**config.mk**
```make
export PLATFORM = ihp-sg13g2
export DESIGN_NAME = call_stack_ctrl
export DESIGN_NICKNAME = d
export VERILOG_FILES = /design/src/rtl/call_stack_ctrl_pkg.sv /design/src/rtl/call_stack_ctrl_mem.sv /design/src/rtl/call_stack_ctrl.sv
export SDC_FILE = /design/constraint.sdc
export NUM_CORES = 1
export LEC_CHECK = 0
export CORE_ASPECT_RATIO = 1.75
export CORE_MARGIN = 20
export CORE_UTILIZATION = 30
export CTS_CLUSTER_DIAMETER = 30
export DETAILED_ROUTE_END_ITERATION = 16
export DONT_BUFFER_PORTS = 1
export PLACE_DENSITY = 0.55
export SLEW_MARGIN = 20
export SYNTH_ARGS = -nofsm -noshare
export SYNTH_HDL_FRONTEND = slang
export SYNTH_SLANG_ARGS = --single-unit
```
**constraint.sdc**
```tcl
create_clock -name i_clk -period 3.79 [get_ports i_clk]
set_input_delay 0.1895 -clock i_clk [delete_from_list [all_inputs] [get_ports i_clk]]
set_output_delay 0.1895 -clock i_clk [all_outputs]
set_load 0.02 [all_outputs]
```
**src/rtl/call_stack_ctrl_pkg.sv**
```systemverilog
// Shared definitions for the return-address stack controller: default sizes,
// FSM state encodings and the call/return strobe decode.
package call_stack_ctrl_pkg;

  localparam int unsigned ADDR_W_DEF = 10;
  localparam int unsigned DEPTH_DEF  = 8;
  localparam int unsigned CNT_W_DEF  = 4;

  localparam logic [0:0] ST_RUN   = 1'b0;
  localparam logic [0:0] ST_ERROR = 1'b1;

  typedef enum logic [1:0] {
    OP_NONE = 2'b00,
    OP_PUSH = 2'b01,
    OP_POP  = 2'b10,
    OP_SWAP = 2'b11
  } stack_op_e;

  function automatic stack_op_e decode_op(input logic call, input logic ret);
    stack_op_e op;
    op = OP_NONE;
    if (call && ret) begin
      op = OP_SWAP;
    end else if (ret) begin
      op = OP_POP;
    end else if (call) begin
      op = OP_PUSH;
    end
    return op;
  endfunction

endpackage

```
**src/rtl/call_stack_ctrl_mem.sv**
```systemverilog
// DEPTH x ADDR_W storage for the return-address stack.
// One synchronous write port, one asynchronous read port; contents are not reset.
module call_stack_ctrl_mem #(
  parameter int unsigned ADDR_W = 10,
  parameter int unsigned DEPTH  = 8,
  parameter int unsigned PTR_W  = $clog2(DEPTH)
) (
  input  logic              i_clk,
  input  logic              i_we,
  input  logic [PTR_W-1:0]  i_waddr,
  input  logic [ADDR_W-1:0] i_wdata,
  input  logic [PTR_W-1:0]  i_raddr,
  output logic [ADDR_W-1:0] o_rdata
);

  logic [ADDR_W-1:0] mem [DEPTH];

  always_ff @(posedge i_clk) begin
    if (i_we) begin
      mem[i_waddr] <= i_wdata;
    end
  end

  assign o_rdata = mem[i_raddr];

endmodule

```
**src/rtl/call_stack_ctrl.sv**
```systemverilog
// Return-address stack controller: pushes PC+1 on call, pops a registered return
// address with a one-cycle valid pulse on return. Build macro CALL_STACK_WRAP_EN
// makes a call on a full stack overwrite the oldest entry instead of freezing in ERROR.
module call_stack_ctrl
  import call_stack_ctrl_pkg::*;
#(
  parameter int unsigned ADDR_W = ADDR_W_DEF,
  parameter int unsigned DEPTH  = DEPTH_DEF,
  parameter int unsigned CNT_W  = CNT_W_DEF
) (
  input  logic              i_clk,
  input  logic              i_rst,
  input  logic              i_en,
  input  logic              i_call,
  input  logic              i_return,
  input  logic [ADDR_W-1:0] i_pc_ret,
  input  logic              i_clr_err,
  output logic [ADDR_W-1:0] o_ret_addr,
  output logic              o_ret_valid,
  output logic              o_empty,
  output logic              o_full,
  output logic [CNT_W-1:0]  o_depth,
  output logic              o_ovf,
  output logic              o_unf
);

  localparam int unsigned PTR_W = $clog2(DEPTH);

  logic [PTR_W-1:0]  sp_q, sp_d, sp_inc, sp_dec;
  logic [CNT_W-1:0]  depth_q, depth_d;
  logic [0:0]        state_q, state_d;
  logic [ADDR_W-1:0] ret_addr_q, ret_addr_d;
  logic              ret_valid_q, ret_valid_d;
  logic              ovf_q, ovf_d;
  logic              unf_q, unf_d;

  logic              mem_we;
  logic [PTR_W-1:0]  mem_waddr;
  logic [ADDR_W-1:0] mem_rdata;
  logic              empty, full;
  stack_op_e         op;

  assign sp_inc = sp_q + PTR_W'(1);
  assign sp_dec = sp_q - PTR_W'(1);
  assign empty  = (depth_q == '0);
  assign full   = (depth_q == CNT_W'(DEPTH));
  assign op     = decode_op(i_call, i_return);

  // Top of stack always sits at sp-1, so the read port is hard-wired there.
  call_stack_ctrl_mem #(
    .ADDR_W (ADDR_W),
    .DEPTH  (DEPTH),
    .PTR_W  (PTR_W)
  ) u_mem (
    .i_clk   (i_clk),
    .i_we    (mem_we),
    .i_waddr (mem_waddr),
    .i_wdata (i_pc_ret),
    .i_raddr (sp_dec),
    .o_rdata (mem_rdata)
  );

  always_comb begin
    sp_d        = sp_q;
    depth_d     = depth_q;
    state_d     = state_q;
    ret_addr_d  = ret_addr_q;
    ret_valid_d = 1'b0;
    ovf_d       = ovf_q;
    unf_d       = unf_q;
    mem_we      = 1'b0;
    mem_waddr   = sp_q;

    if (i_en) begin
      if (i_clr_err) begin
        sp_d    = '0;
        depth_d = '0;
        ovf_d   = 1'b0;
        unf_d   = 1'b0;
        state_d = ST_RUN;
      end else if (state_q == ST_RUN) begin
        unique case (op)
          OP_NONE: begin
          end
          OP_PUSH: begin
            if (!full) begin
              mem_we  = 1'b1;
              sp_d    = sp_inc;
              depth_d = depth_q + CNT_W'(1);
            end else begin
              ovf_d = 1'b1;
`ifdef CALL_STACK_WRAP_EN
              // sp already points at the oldest entry when full; overwrite it.
              mem_we = 1'b1;
              sp_d   = sp_inc;
`else
              state_d = ST_ERROR;
`endif
            end
          end
          OP_POP, OP_SWAP: begin
            if (empty) begin
              // A swap on empty behaves as a bare underflowing return.
              unf_d      = 1'b1;
              ret_addr_d = '0;
              state_d    = ST_ERROR;
            end else begin
              ret_addr_d  = mem_rdata;
              ret_valid_d = 1'b1;
              if (op == OP_SWAP) begin
                mem_we    = 1'b1;
                mem_waddr = sp_dec;
              end else begin
                sp_d    = sp_dec;
                depth_d = depth_q - CNT_W'(1);
              end
            end
          end
          default: begin
          end
        endcase
      end
    end
  end

  always_ff @(posedge i_clk) begin
    if (i_rst) begin
      sp_q        <= '0;
      depth_q     <= '0;
      state_q     <= ST_RUN;
      ret_addr_q  <= '0;
      ret_valid_q <= 1'b0;
      ovf_q       <= 1'b0;
      unf_q       <= 1'b0;
    end else begin
      sp_q        <= sp_d;
      depth_q     <= depth_d;
      state_q     <= state_d;
      ret_addr_q  <= ret_addr_d;
      ret_valid_q <= ret_valid_d;
      ovf_q       <= ovf_d;
      unf_q       <= unf_d;
    end
  end

  assign o_ret_addr  = ret_addr_q;
  assign o_ret_valid = ret_valid_q;
  assign o_empty     = empty;
  assign o_full      = full;
  assign o_depth     = depth_q;
  assign o_ovf       = ovf_q;
  assign o_unf       = unf_q;

endmodule
```
==> results of run 1 <==
==> final cells by class <==
class / count / area [µm²]
Fill cell: 2215 / 21990
Sequential cell: 101 / 4948
Multi-Input combinational cell: 373 / 4436
Clock buffer: 17 / 749.3
Tie cell: 101 / 733.0
Timing Repair Buffer: 67 / 631.4
Inverter: 45 / 244.9
Clock inverter: 11 / 59.88
==> routing by layer <==
| metal | share of wire (%) | vias to the layer above | wire length [µm] |
|---|---|---|---|
| Metal5 | 0 | - | 0 |
| Metal4 | 1.6 | 0 | 315 |
| Metal3 | 40 | 56 | 7884 |
| Metal2 | 59 | 1963 | 11610 |
| Metal1 | - | 2258 | - |
==> state kept, by name, indices dropped and copies added, names as in the netlist <==
register / count
o_depth: 4
o_ovf: 1
o_ret_addr: 10
o_ret_valid: 1
o_unf: 1
sp_q: 3
state_q: 1
u_mem.mem: 80
==> cells by family after synthesis <==
| kind of cell | count (synthesis) | synth area share [%] |
|---|---|---|
| buf+inv | 99 | 8.745 |
| other cells | 1 | 0.07052 |
| xor+xnor | 5 | 0.7052 |
| simple gates | 181 | 15.74 |
| compound gates | 113 | 11.67 |
| mux | 74 | 14.99 |
| flops | 101 | 48.08 |
==> metrics by stage <==
step / total power [mW] / worst slack, ns / instance area, µm²
2_1_floorplan: 1.802 / 2.275 / 11020
3_3_place_gp: 1.834 / 1.869 / 10730
6_report: 2.818 / 1.898 / 11800
5_1_grt: 2.911 / 1.748 / 11800
4_1_cts: 2.828 / 1.857 / 11620
3_5_place_dp: 1.836 / 1.877 / 10730
==> report_power, final <==
group          switching (mW)  internal [mW]  total (mW)
Clock                   0.338          0.641       0.980
Combinational           0.110          0.111       0.221
Sequential             0.0395           1.58        1.62
==> path summary, 6_finish.rpt <==
path | cells after the start | endpoint | slack, ns
min | 1 | u_mem.mem[2][8] | 0.02
max reg2reg | 7 | u_mem.mem[1][6] | 1.90
min reg2reg | 2 | u_mem.mem[0][5] | 0.28
max | 7 | u_mem.mem[1][6] | 1.90
==> worst register-to-register path: cells and delay by family, from the launching register on <==
| family | cells | stage delay, ns |
|---|---|---|
| buffers and inverters | 2 | 0.46 |
| muxes | 2 | 0.43 |
| and+or+nand+nor | 2 | 0.38 |
| AOI/OAI and AO/OA | 1 | 0.33 |
| DFF | 1 | 0.18 |
==> what timing repair did <==
item	CTS	global route
hold buffers	5	11
hold endpoints to repair	10	18
setup buffers	0	0
==> cells in the final DEF (no fill, tap or decap), types with 2 or more instances in the layout <==
cell / netlist / layout
a21o_1: 14 / 14
buf_16: 1 / 16
nand4_1: 13 / 13
a22oi_1: 3 / 3
tiehi: 1 / 101
nor3_2: 3 / 3
mux2_1: 64 / 64
nand2b_1: 32 / 32
nand3b_1: 2 / 2
nand2_1: 47 / 47
dfrbpq_1: 101 / 101
a221oi_1: 21 / 21
nand3_1: 29 / 29
buf_1: 25 / 51
mux4_1: 10 / 10
or2_1: 4 / 4
xor2_1: 4 / 4
and2_1: 10 / 10
nor2b_1: 2 / 2
dlygate4sd3_1: 0 / 16
o21ai_1: 38 / 38
inv_1: 45 / 56
nor2_1: 20 / 20
nor3_1: 6 / 6
nor4_1: 7 / 7
a21oi_1: 36 / 36
==> impl_metrics.env, run 1 <==
export IMPL_cts_sinks=101
export IMPL_clk_latency_ns=0.30
export IMPL_avgSynthCellArea_um2=17.93
export IMPL_antenna_left=0
export IMPL_timing_rr_start="o_depth[0]"
export IMPL_min_delay_start="i_pc_ret[8]"
export IMPL_via_count=4277
export IMPL_final_util_pct=34.93
export IMPL_netlist_area_leader_share_pct=48.08
export IMPL_fin_crit_ns=1.892
export IMPL_tns_ns=0
export IMPL_grt_pass1_vias=4278
export IMPL_p_per_area_nw_per_um2=238.8
export IMPL_hold_ws_ns=0.01995
export IMPL_initial_core_util_pct=30.46
export IMPL_cts_made_buffers=17
export IMPL_grt_overflow=0
export IMPL_die_h_um=285.0
export IMPL_rows=64
export IMPL_rsz0062_at_grt="no"
export IMPL_crit_type="reg2reg"
export IMPL_ys_seq_elements=101
export IMPL_syn_inst=574
export IMPL_via_per_inst=5.982
export IMPL_crit_chain="buf_1 > nor3_2 > a21oi_1 > mux2_1 > nand2_1 > buf_1 > mux2_1"
export IMPL_die_area_um2=51310
export IMPL_antenna_found_initial=0
export IMPL_synthToLayoutAreaGrowth_pct=14.69
export IMPL_cp_data_required_time_ns=3.97
export IMPL_drc_errors=0
export IMPL_setup_viol=0
export IMPL_grt_pass1_wl_um=30170
export IMPL_fin_worst_skew_ns=0.005223
export IMPL_hpwlAfterDp_um=14830
export IMPL_fp_dieW_um=180.0
export IMPL_cts_buffer_depth=2
export IMPL_synth_top_area_cell="dfrbpq_1"
export IMPL_cp_max_fo=8
export IMPL_synth_main_ff_cell="dfrbpq_1"
export IMPL_wl_um=19810
export IMPL_wire_per_inst_um=27.71
export IMPL_cp_arrival_ns=2.08
export IMPL_slowest_delay_ns=0.33
export IMPL_placedCellCount=671
export IMPL_synth_seq_area_share_pct=48.08
export IMPL_io_buffers=0
export IMPL_status="complete, but fails checks"
export IMPL_netlist_top_cells_count="dfrbpq_1 (101), mux2_1 (64), nand2_1 (47)"
export IMPL_grt_util_metal4_pct=0
export IMPL_place_gp_congestion=0.4771
export IMPL_core_um2=33790
export IMPL_p_leak_nw=1421
export IMPL_pin_count=35
export IMPL_tap_cells=0
export IMPL_nNetsFinal=722
export IMPL_min_path_type="in2reg"
export IMPL_busiest_layer="Metal2"
export IMPL_netlist_area_um2=10290
export IMPL_layout_cells_non_filler=715
export IMPL_grt_use_metal2_pct=14.91
export IMPL_violations="max-fanout violations"
export IMPL_cp_slowest_cell="a21oi_1"
export IMPL_globalRoutemetal3Util_pct=7.177
export IMPL_path_buf_inv=2
export IMPL_hold_viol_final=0
export IMPL_max_cap_viol_count=0
export IMPL_grt_usage_pct=5.275
export IMPL_dr_first_iter_drc_count=230
export IMPL_clk_pin_slew_ns=0.03
export IMPL_yosysWarnings=1
export IMPL_antenna_cells=0
export IMPL_htreeDepth=4
export IMPL_startpoint="o_depth[0]"
export IMPL_synth_most_common_cell="dfrbpq_1"
export IMPL_synthTopCellsByArea="dfrbpq_1 (48%), mux2_1 (11%), mux4_1 (3.7%)"
export IMPL_ir_worst_vdd_uv=3051
export IMPL_worstMarginPinSlew_ns=0.5512
export IMPL_first_pass_iters=4
export IMPL_finalCritPeriodShare_pct=49.91
export IMPL_worstSetupEndpointType="flip-flop"
export IMPL_crit_path_start_kind="flip-flop"
export IMPL_grt_max_degree=17
export IMPL_synth_cell_type_count=36
export IMPL_cts_resized=0
export IMPL_clock_fmax_mhz=528.7
export IMPL_drv_fanout=1
export IMPL_cts_tree="built"
export IMPL_maxSlewViolCount=0
export IMPL_drive_above_1_share_pct=3.357
export IMPL_max_slew_margin_pct=78.02
export IMPL_cts_root_buf="buf_8"
export IMPL_critPathTopFamily="buffers and inverters"
No activity file was read; power rests on OpenSTA's default activity.
==> run 2: changes to the inputs <==
- PLACE_DENSITY: 0.55 -> 0.57
- clock period: 3.79 -> 1.6 ns (I/O delays scaled with it)
==> run 2 against run 1 <==
Effect of this change: the run still ends with max-fanout violations unresolved; sequential cell count did not move; power rose by 140%; routed wire length rose by 0.31%; sequential power rose by 140%; via count rose by 3.6%.
==> impl_metrics.env, run 2 (synthesis gave the netlist of run 1 again) <==
export IMPL_grt_overflow=0
export IMPL_rows=64
export IMPL_crit_path_start_kind="flip-flop"
export IMPL_cp_data_required_time_ns=1.78
export IMPL_cts_buffer_depth=2
export IMPL_combPwrFrac_pct=8.2
export IMPL_cts_root_buf="buf_8"
export IMPL_clock_fmax_mhz=660.6
export IMPL_rsz0062_at_grt="no"
export IMPL_antenna_found_initial=0
export IMPL_grt_usage_pct=5.374
export IMPL_final_seq_area_um2=4948
export IMPL_power_frac_seq_pct=57.3
export IMPL_hold_viol_final=0
export IMPL_nNetsFinal=742
export IMPL_wl_um=19870
export IMPL_first_pass_iters=4
export IMPL_core_um2=33790
export IMPL_setup_viol=0
export IMPL_min_delay_start="i_pc_ret[8]"
export IMPL_drc_errors=0
export IMPL_wire_per_inst_um=26.96
export IMPL_p_switching_mw=1.162
export IMPL_tns_ns=0
export IMPL_clk_latency_ns=0.31
export IMPL_fin_crit_ns=1.514
export IMPL_antenna_left=0
export IMPL_drv_fanout=1
export IMPL_via_count=4430
export IMPL_grt_max_degree=17
export IMPL_max_slew_margin_pct=84.34
export IMPL_holdPathEnd="u_mem.mem[3][8]"
export IMPL_p_int_mw=5.522
export IMPL_via_per_inst=6.011
export IMPL_timing_rr_start="sp_q[0]"
export IMPL_dr_first_iter_drc_count=275
export IMPL_p_per_area_nw_per_um2=555.4
export IMPL_crit_type="reg2reg"
export IMPL_violations="max-fanout violations"
export IMPL_hpwlAfterDp_um=15140
export IMPL_layout_common_cells="dfrbpq_1 (101), tiehi (101), mux2_1 (64), buf_1 (62), inv_1 (56)"
export IMPL_worstSetupEndpointType="flip-flop"
export IMPL_max_cap_viol_count=0
export IMPL_maxSlewViolCount=0
export IMPL_grt_pass1_wl_um=30790
export IMPL_regMostFlops="u_mem.mem"
export IMPL_finalCritPeriodShare_pct=94.61
export IMPL_drive_above_1_share_pct=4.762
export IMPL_grt_pass1_vias=4398
export IMPL_pin_count=35
export IMPL_cp_arrival_ns=1.70
export IMPL_rrSetupSlack_ns=0.09
export IMPL_p_clk_share_pct=34.6
export IMPL_ir_worst_vdd_uv=21330
export IMPL_cts_made_buffers=17
export IMPL_min_path_type="in2reg"
export IMPL_cp_max_fo=8
export IMPL_fin_worst_skew_ns=0.01147
export IMPL_fillers=2183
export IMPL_p_leak_nw=1415
export IMPL_clk_pin_slew_ns=0.03
export IMPL_cts_tree="built"
export IMPL_io_buffers=0
export IMPL_initial_core_util_pct=30.46
export IMPL_largest_reg_flops=80
export IMPL_synthToLayoutAreaGrowth_pct=16.98
export IMPL_hold_depth=4
export IMPL_status="complete, but fails checks"
export IMPL_hold_ws_ns=0.03392
export IMPL_multi_input_area_um2=4443
export IMPL_fp_dieW_um=180.0
export IMPL_rr_endpoint="o_ret_addr[1]"
export IMPL_p_sw_share_pct=17.38
export IMPL_die_h_um=285.0
export IMPL_reg2reg_depth=7
export IMPL_place_gp_congestion=0.4754
export IMPL_cts_sinks=101
export IMPL_htreeDepth=4
export IMPL_die_area_um2=51310
export IMPL_tap_cells=0
export IMPL_worstMarginPinSlew_ns=0.3926
## run 2: per-layer routing
layer / up-vias / track usage, % / wire length, µm
Metal5: - / 0 / 0
Metal4: 0 / 0.08840 / 943
Metal3: 128 / 7.157 / 7692
Metal2: 1996 / 15.31 / 11240
Metal1: 2306 / - / -
## run 2: area by class of cell
class / count / area share, %
Clock buffer: 17 / 6.225
Clock inverter: 11 / 0.4974
Antenna cell: 2 / 0.09043
Timing Repair Buffer: 87 / 7.054
Sequential cell: 101 / 41.10
Inverter: 45 / 2.035
Tie cell: 101 / 6.089
Multi-Input combinational cell: 373 / 36.91
## run 2: power by group through the flow
stage               Combinational, mW  Clock, mW  Sequential (mW)
floorplan                       0.442          0             3.83
global placement                0.498          0             3.86
detailed placement              0.502          0             3.86
CTS                             0.544       2.37             3.83
global route                    0.614       2.46             3.84
finish                          0.545       2.31             3.83
## run 2: how the worst max path moves through the flow
stage / from / slack, ns / to / depth (start not counted)
after global placement: state_q / 0.03 / u_mem.mem[6][0] / 6
after CTS: state_q / 0.03 / u_mem.mem[6][1] / 6
after floorplan: o_depth[3] / 0.09 / u_mem.mem[2][0] / 7
final: sp_q[0] / 0.09 / o_ret_addr[1] / 7
after global routing: o_depth[3] / 0.0007 / u_mem.mem[6][1] / 7
after detailed placement: state_q / 0.04 / u_mem.mem[6][0] / 6
## run 2: worst max-delay path, stage by stage (launching register included)
cell	delay (ns)
dfrbpq_1	0.27
buf_2	0.18
buf_1	0.22
buf_1	0.21
mux2_1	0.20
mux4_1	0.21
nand3_1	0.05
o21ai_1	0.04
## run 2: per-stage QoR
step	util [%]	std cells	instance area [µm²]	setup WS [ns]	total power, mW
after floorplan	-	674	11020	0.08546	4.268
after global placement	32.43	691	10960	0.03474	4.358
after detailed placement	32.43	691	10960	0.03687	4.365
after CTS	35.55	734	12010	0.02918	6.742
after global routing	35.59	735	12030	0.0006658	6.916
final	35.63	737	12040	0.08628	6.686
## run 2: timing repair
action | 4_1_cts | 5_1_grt
resized for setup | 0 | 1
endpoints found under the setup margin | 0 | 9
hold endpoints to repair | 93 | 0
hold buffers | 15 | 0
setup buffers | 0 | 0
==> run 3: changes to the inputs <==
- SYNTH_HIERARCHICAL: default -> 1
==> run 3 against run 2 <==
Effect of this change: the run still ends with max-fanout violations unresolved; sequential cell count did not move; setup slack got worse by 0.045 ns; largest power group unchanged; first-iteration DRC count is 65% lower; combinational power fell by 32%; synthesized cell count decreased by 40%; global-route usage shrank 0.52 points; clock skew fell by 0.0077 ns; count of clock-buffer cells in the layout unchanged; highest routed layer unchanged.
==> impl_metrics.env, run 3 <==
export IMPL_metal3_length_um=6388
export IMPL_synth_seq_area_share_pct=55.90
export IMPL_wl_um=15610
export IMPL_metal2_length_um=8994
export IMPL_synth_most_common_cell="dfrbpq_1"
export IMPL_netlist_area_um2=8852
export IMPL_placedCellCount=462
export IMPL_p_switching_mw=0.9515
export IMPL_yosysWarnings=4
export IMPL_dr_first_iter_drc_count=96
export IMPL_netlist_top_cells_count="dfrbpq_1 (101), mux2_1 (91), nor2_1 (23)"
export IMPL_status="complete, but fails checks"
export IMPL_via_per_inst=5.906
export IMPL_grt_usage_pct=4.852
export IMPL_crit_type="reg2reg"
export IMPL_p_sw_share_pct=15.08
export IMPL_die_area_um2=45390
export IMPL_fin_crit_ns=1.559
export IMPL_core_um2=28900
export IMPL_synthTopCellsByArea="dfrbpq_1 (56%), mux2_1 (19%), mux4_1 (8.6%)"
export IMPL_regMostFlops="u_mem/mem"
export IMPL_p_int_mw=5.355
export IMPL_pin_count=35
export IMPL_layout_common_cells="tiehi (101), dfrbpq_1 (100), mux2_1 (91), buf_1 (26), mux4_1 (20)"
export IMPL_grt_pass1_vias=3335
export IMPL_io_buffers=0
export IMPL_worstMarginPinSlew_ns=0.4341
export IMPL_die_h_um=267.2
export IMPL_place_gp_congestion=0.4719
export IMPL_grt_overflow=0
export IMPL_largest_reg_flops=80
export IMPL_worstSetupEndpointType="flip-flop"
export IMPL_ir_worst_vdd_uv=7048
export IMPL_drv_fanout=1
export IMPL_rows=59
export IMPL_tap_cells=0
export IMPL_wire_per_inst_um=30.43
export IMPL_htreeDepth=4
export IMPL_antenna_found_initial=0
export IMPL_drc_errors=0
export IMPL_synth_comb_area_leader="multiplexers"
export IMPL_antenna_cells=0
export IMPL_power_frac_seq_pct=58.3
export IMPL_cp_max_fo=5
export IMPL_cts_tree="built"
export IMPL_min_path_type="in2reg"
export IMPL_crit_path_start_kind="flip-flop"
export IMPL_hpwlAfterDp_um=11600
export IMPL_antenna_left=0
export IMPL_combPwrFrac_pct=5.9
export IMPL_synth_cell_type_count=34
export IMPL_first_pass_iters=4
export IMPL_hold_viol_final=0
export IMPL_violations="max-fanout violations"
export IMPL_layout_cells_non_filler=513
export IMPL_cts_sinks=101
export IMPL_cts_buffer_depth=2
export IMPL_cp_data_required_time_ns=1.78
export IMPL_clk_latency_ns=0.30
export IMPL_p_leak_nw=1194
export IMPL_finalCritPeriodShare_pct=97.42
export IMPL_synthToLayoutAreaGrowth_pct=22.89
export IMPL_layout_commonest_cell="tiehi"
export IMPL_fp_dieW_um=169.9
export IMPL_setup_viol=0
export IMPL_syn_inst=343
export IMPL_fin_total_pwr_mw=6.308
export IMPL_cts_root_buf="buf_8"
export IMPL_synth_mux_area_share_pct=27.71
export IMPL_max_slew_margin_pct=82.69
export IMPL_netlist_area_leader_share_pct=55.90
export IMPL_ys_seq_elements=101
export IMPL_p_clk_share_pct=35.8
export IMPL_fin_worst_skew_ns=0.003786
export IMPL_synth_top_area_cell="dfrbpq_1"
export IMPL_cts_made_buffers=17
export IMPL_synth_main_ff_cell="dfrbpq_1"
export IMPL_clk_pin_slew_ns=0.03
export IMPL_drive_above_1_share_pct=11.50
export IMPL_via_count=3030
export IMPL_rsz0062_at_grt="yes"
export IMPL_p_per_area_nw_per_um2=579.8
export IMPL_synth_xor_area_share_pct=1.640
export IMPL_clock_fmax_mhz=641.6
export IMPL_initial_core_util_pct=30.63
export IMPL_maxSlewViolCount=0
export IMPL_grt_max_degree=17
export IMPL_grt_pass1_wl_um=24100
export IMPL_synth_simple_area_share_pct=8.178
export IMPL_max_cap_viol_count=0
export IMPL_nNetsFinal=520
export IMPL_synth_compound_area_share_pct=2.496
export IMPL_avgSynthCellArea_um2=25.81
export IMPL_cp_arrival_ns=1.73
export IMPL_dr_wl_metal4_um=228
==> run 3: cell types whose count changed in the layout (fill, tap and decap cells not counted), moves of 13 or more <==
cell      change
a21o_1       -13
a221oi_1     -20
buf_1        -36
inv_1        -40
mux2_1       +27
o21ai_1      -35
nand2b_1     -28
nand3_1      -21
a21oi_1      -32
nand2_1      -45
==> run 3: final timing paths <==
kind                              start               to  slack [ns]  cells after the start
worst max register to register  state_q  u_mem/mem[4][3]        0.04                      8
worst min-delay path             i_call            o_ovf        0.02                      4
worst min register to register  state_q          state_q        0.31                      2
worst max-delay path            state_q  u_mem/mem[4][3]        0.04                      8
==> run 3: layer usage <==
metal	share of wire, %	GRT usage [%]
Metal4	1.5	0.1184
Metal2	58	12.74
Metal3	41	7.158
Metal5	0	0
==> run 3: layout make-up <==
class | instances | area [µm²]
tie cells | 101 | 733.0
multi-input cells | 216 | 3574
clock buffers | 17 | 749.3
repair buffers | 62 | 785.6
flip-flops and latches | 101 | 4950
clock inverters | 11 | 59.88
fillers | 1767 | 18020
inverters | 5 | 27.22
==> run 3: metrics by stage <==
step,hold slack (ns),utilization (%),instance area [µm²],setup WS (ns),setup TNS (ns)
after floorplan,0.1359,-,9571,0.09732,0
after global placement,0.1448,33.26,9615,0.08641,0
after detailed placement,0.1463,33.26,9615,0.06454,0
after CTS,0.004222,36.86,10650,0.03616,0
after global routing,0.008600,37.64,10880,-0.09511,-2.519
final,0.01804,37.64,10880,0.04134,0
==> run 3: power by group through the flow <==
stage | Sequential (mW) | Combinational, mW | Clock [mW]
global route | 3.69 | 0.402 | 2.39
detailed placement | 3.71 | 0.319 | 0
floorplan | 3.69 | 0.283 | 0
global placement | 3.71 | 0.314 | 0
CTS | 3.68 | 0.362 | 2.31
finish | 3.68 | 0.371 | 2.26
==> run 3: critical path, stage by stage, from the launching register on <==
cell and delay (ns):
dfrbpq_2 0.19, nand2b_2 0.13, nor4_2 0.22, nand3_1 0.14
xnor2_1 0.17, nand2b_1 0.17, nor2_2 0.15, buf_8 0.12
mux2_1 0.16
==> run 3: repair_timing <==
item                                    CTS  global route
endpoints found under the setup margin    0            72
hold buffers                             14             0
endpoints found under the hold margin    98             0
setup buffers                             0             7
gates resized for setup                   0            29
==> run 3: kinds of logic (layout without fill, tap and decap cells) <==
kind of cell | Yosys count | count (layout)
mux | 113 | 113
flops | 101 | 101
simple gates | 72 | 72
buf+inv | 24 | 95
compound gates | 21 | 21
xor+xnor | 10 | 10
other cells | 2 | 101
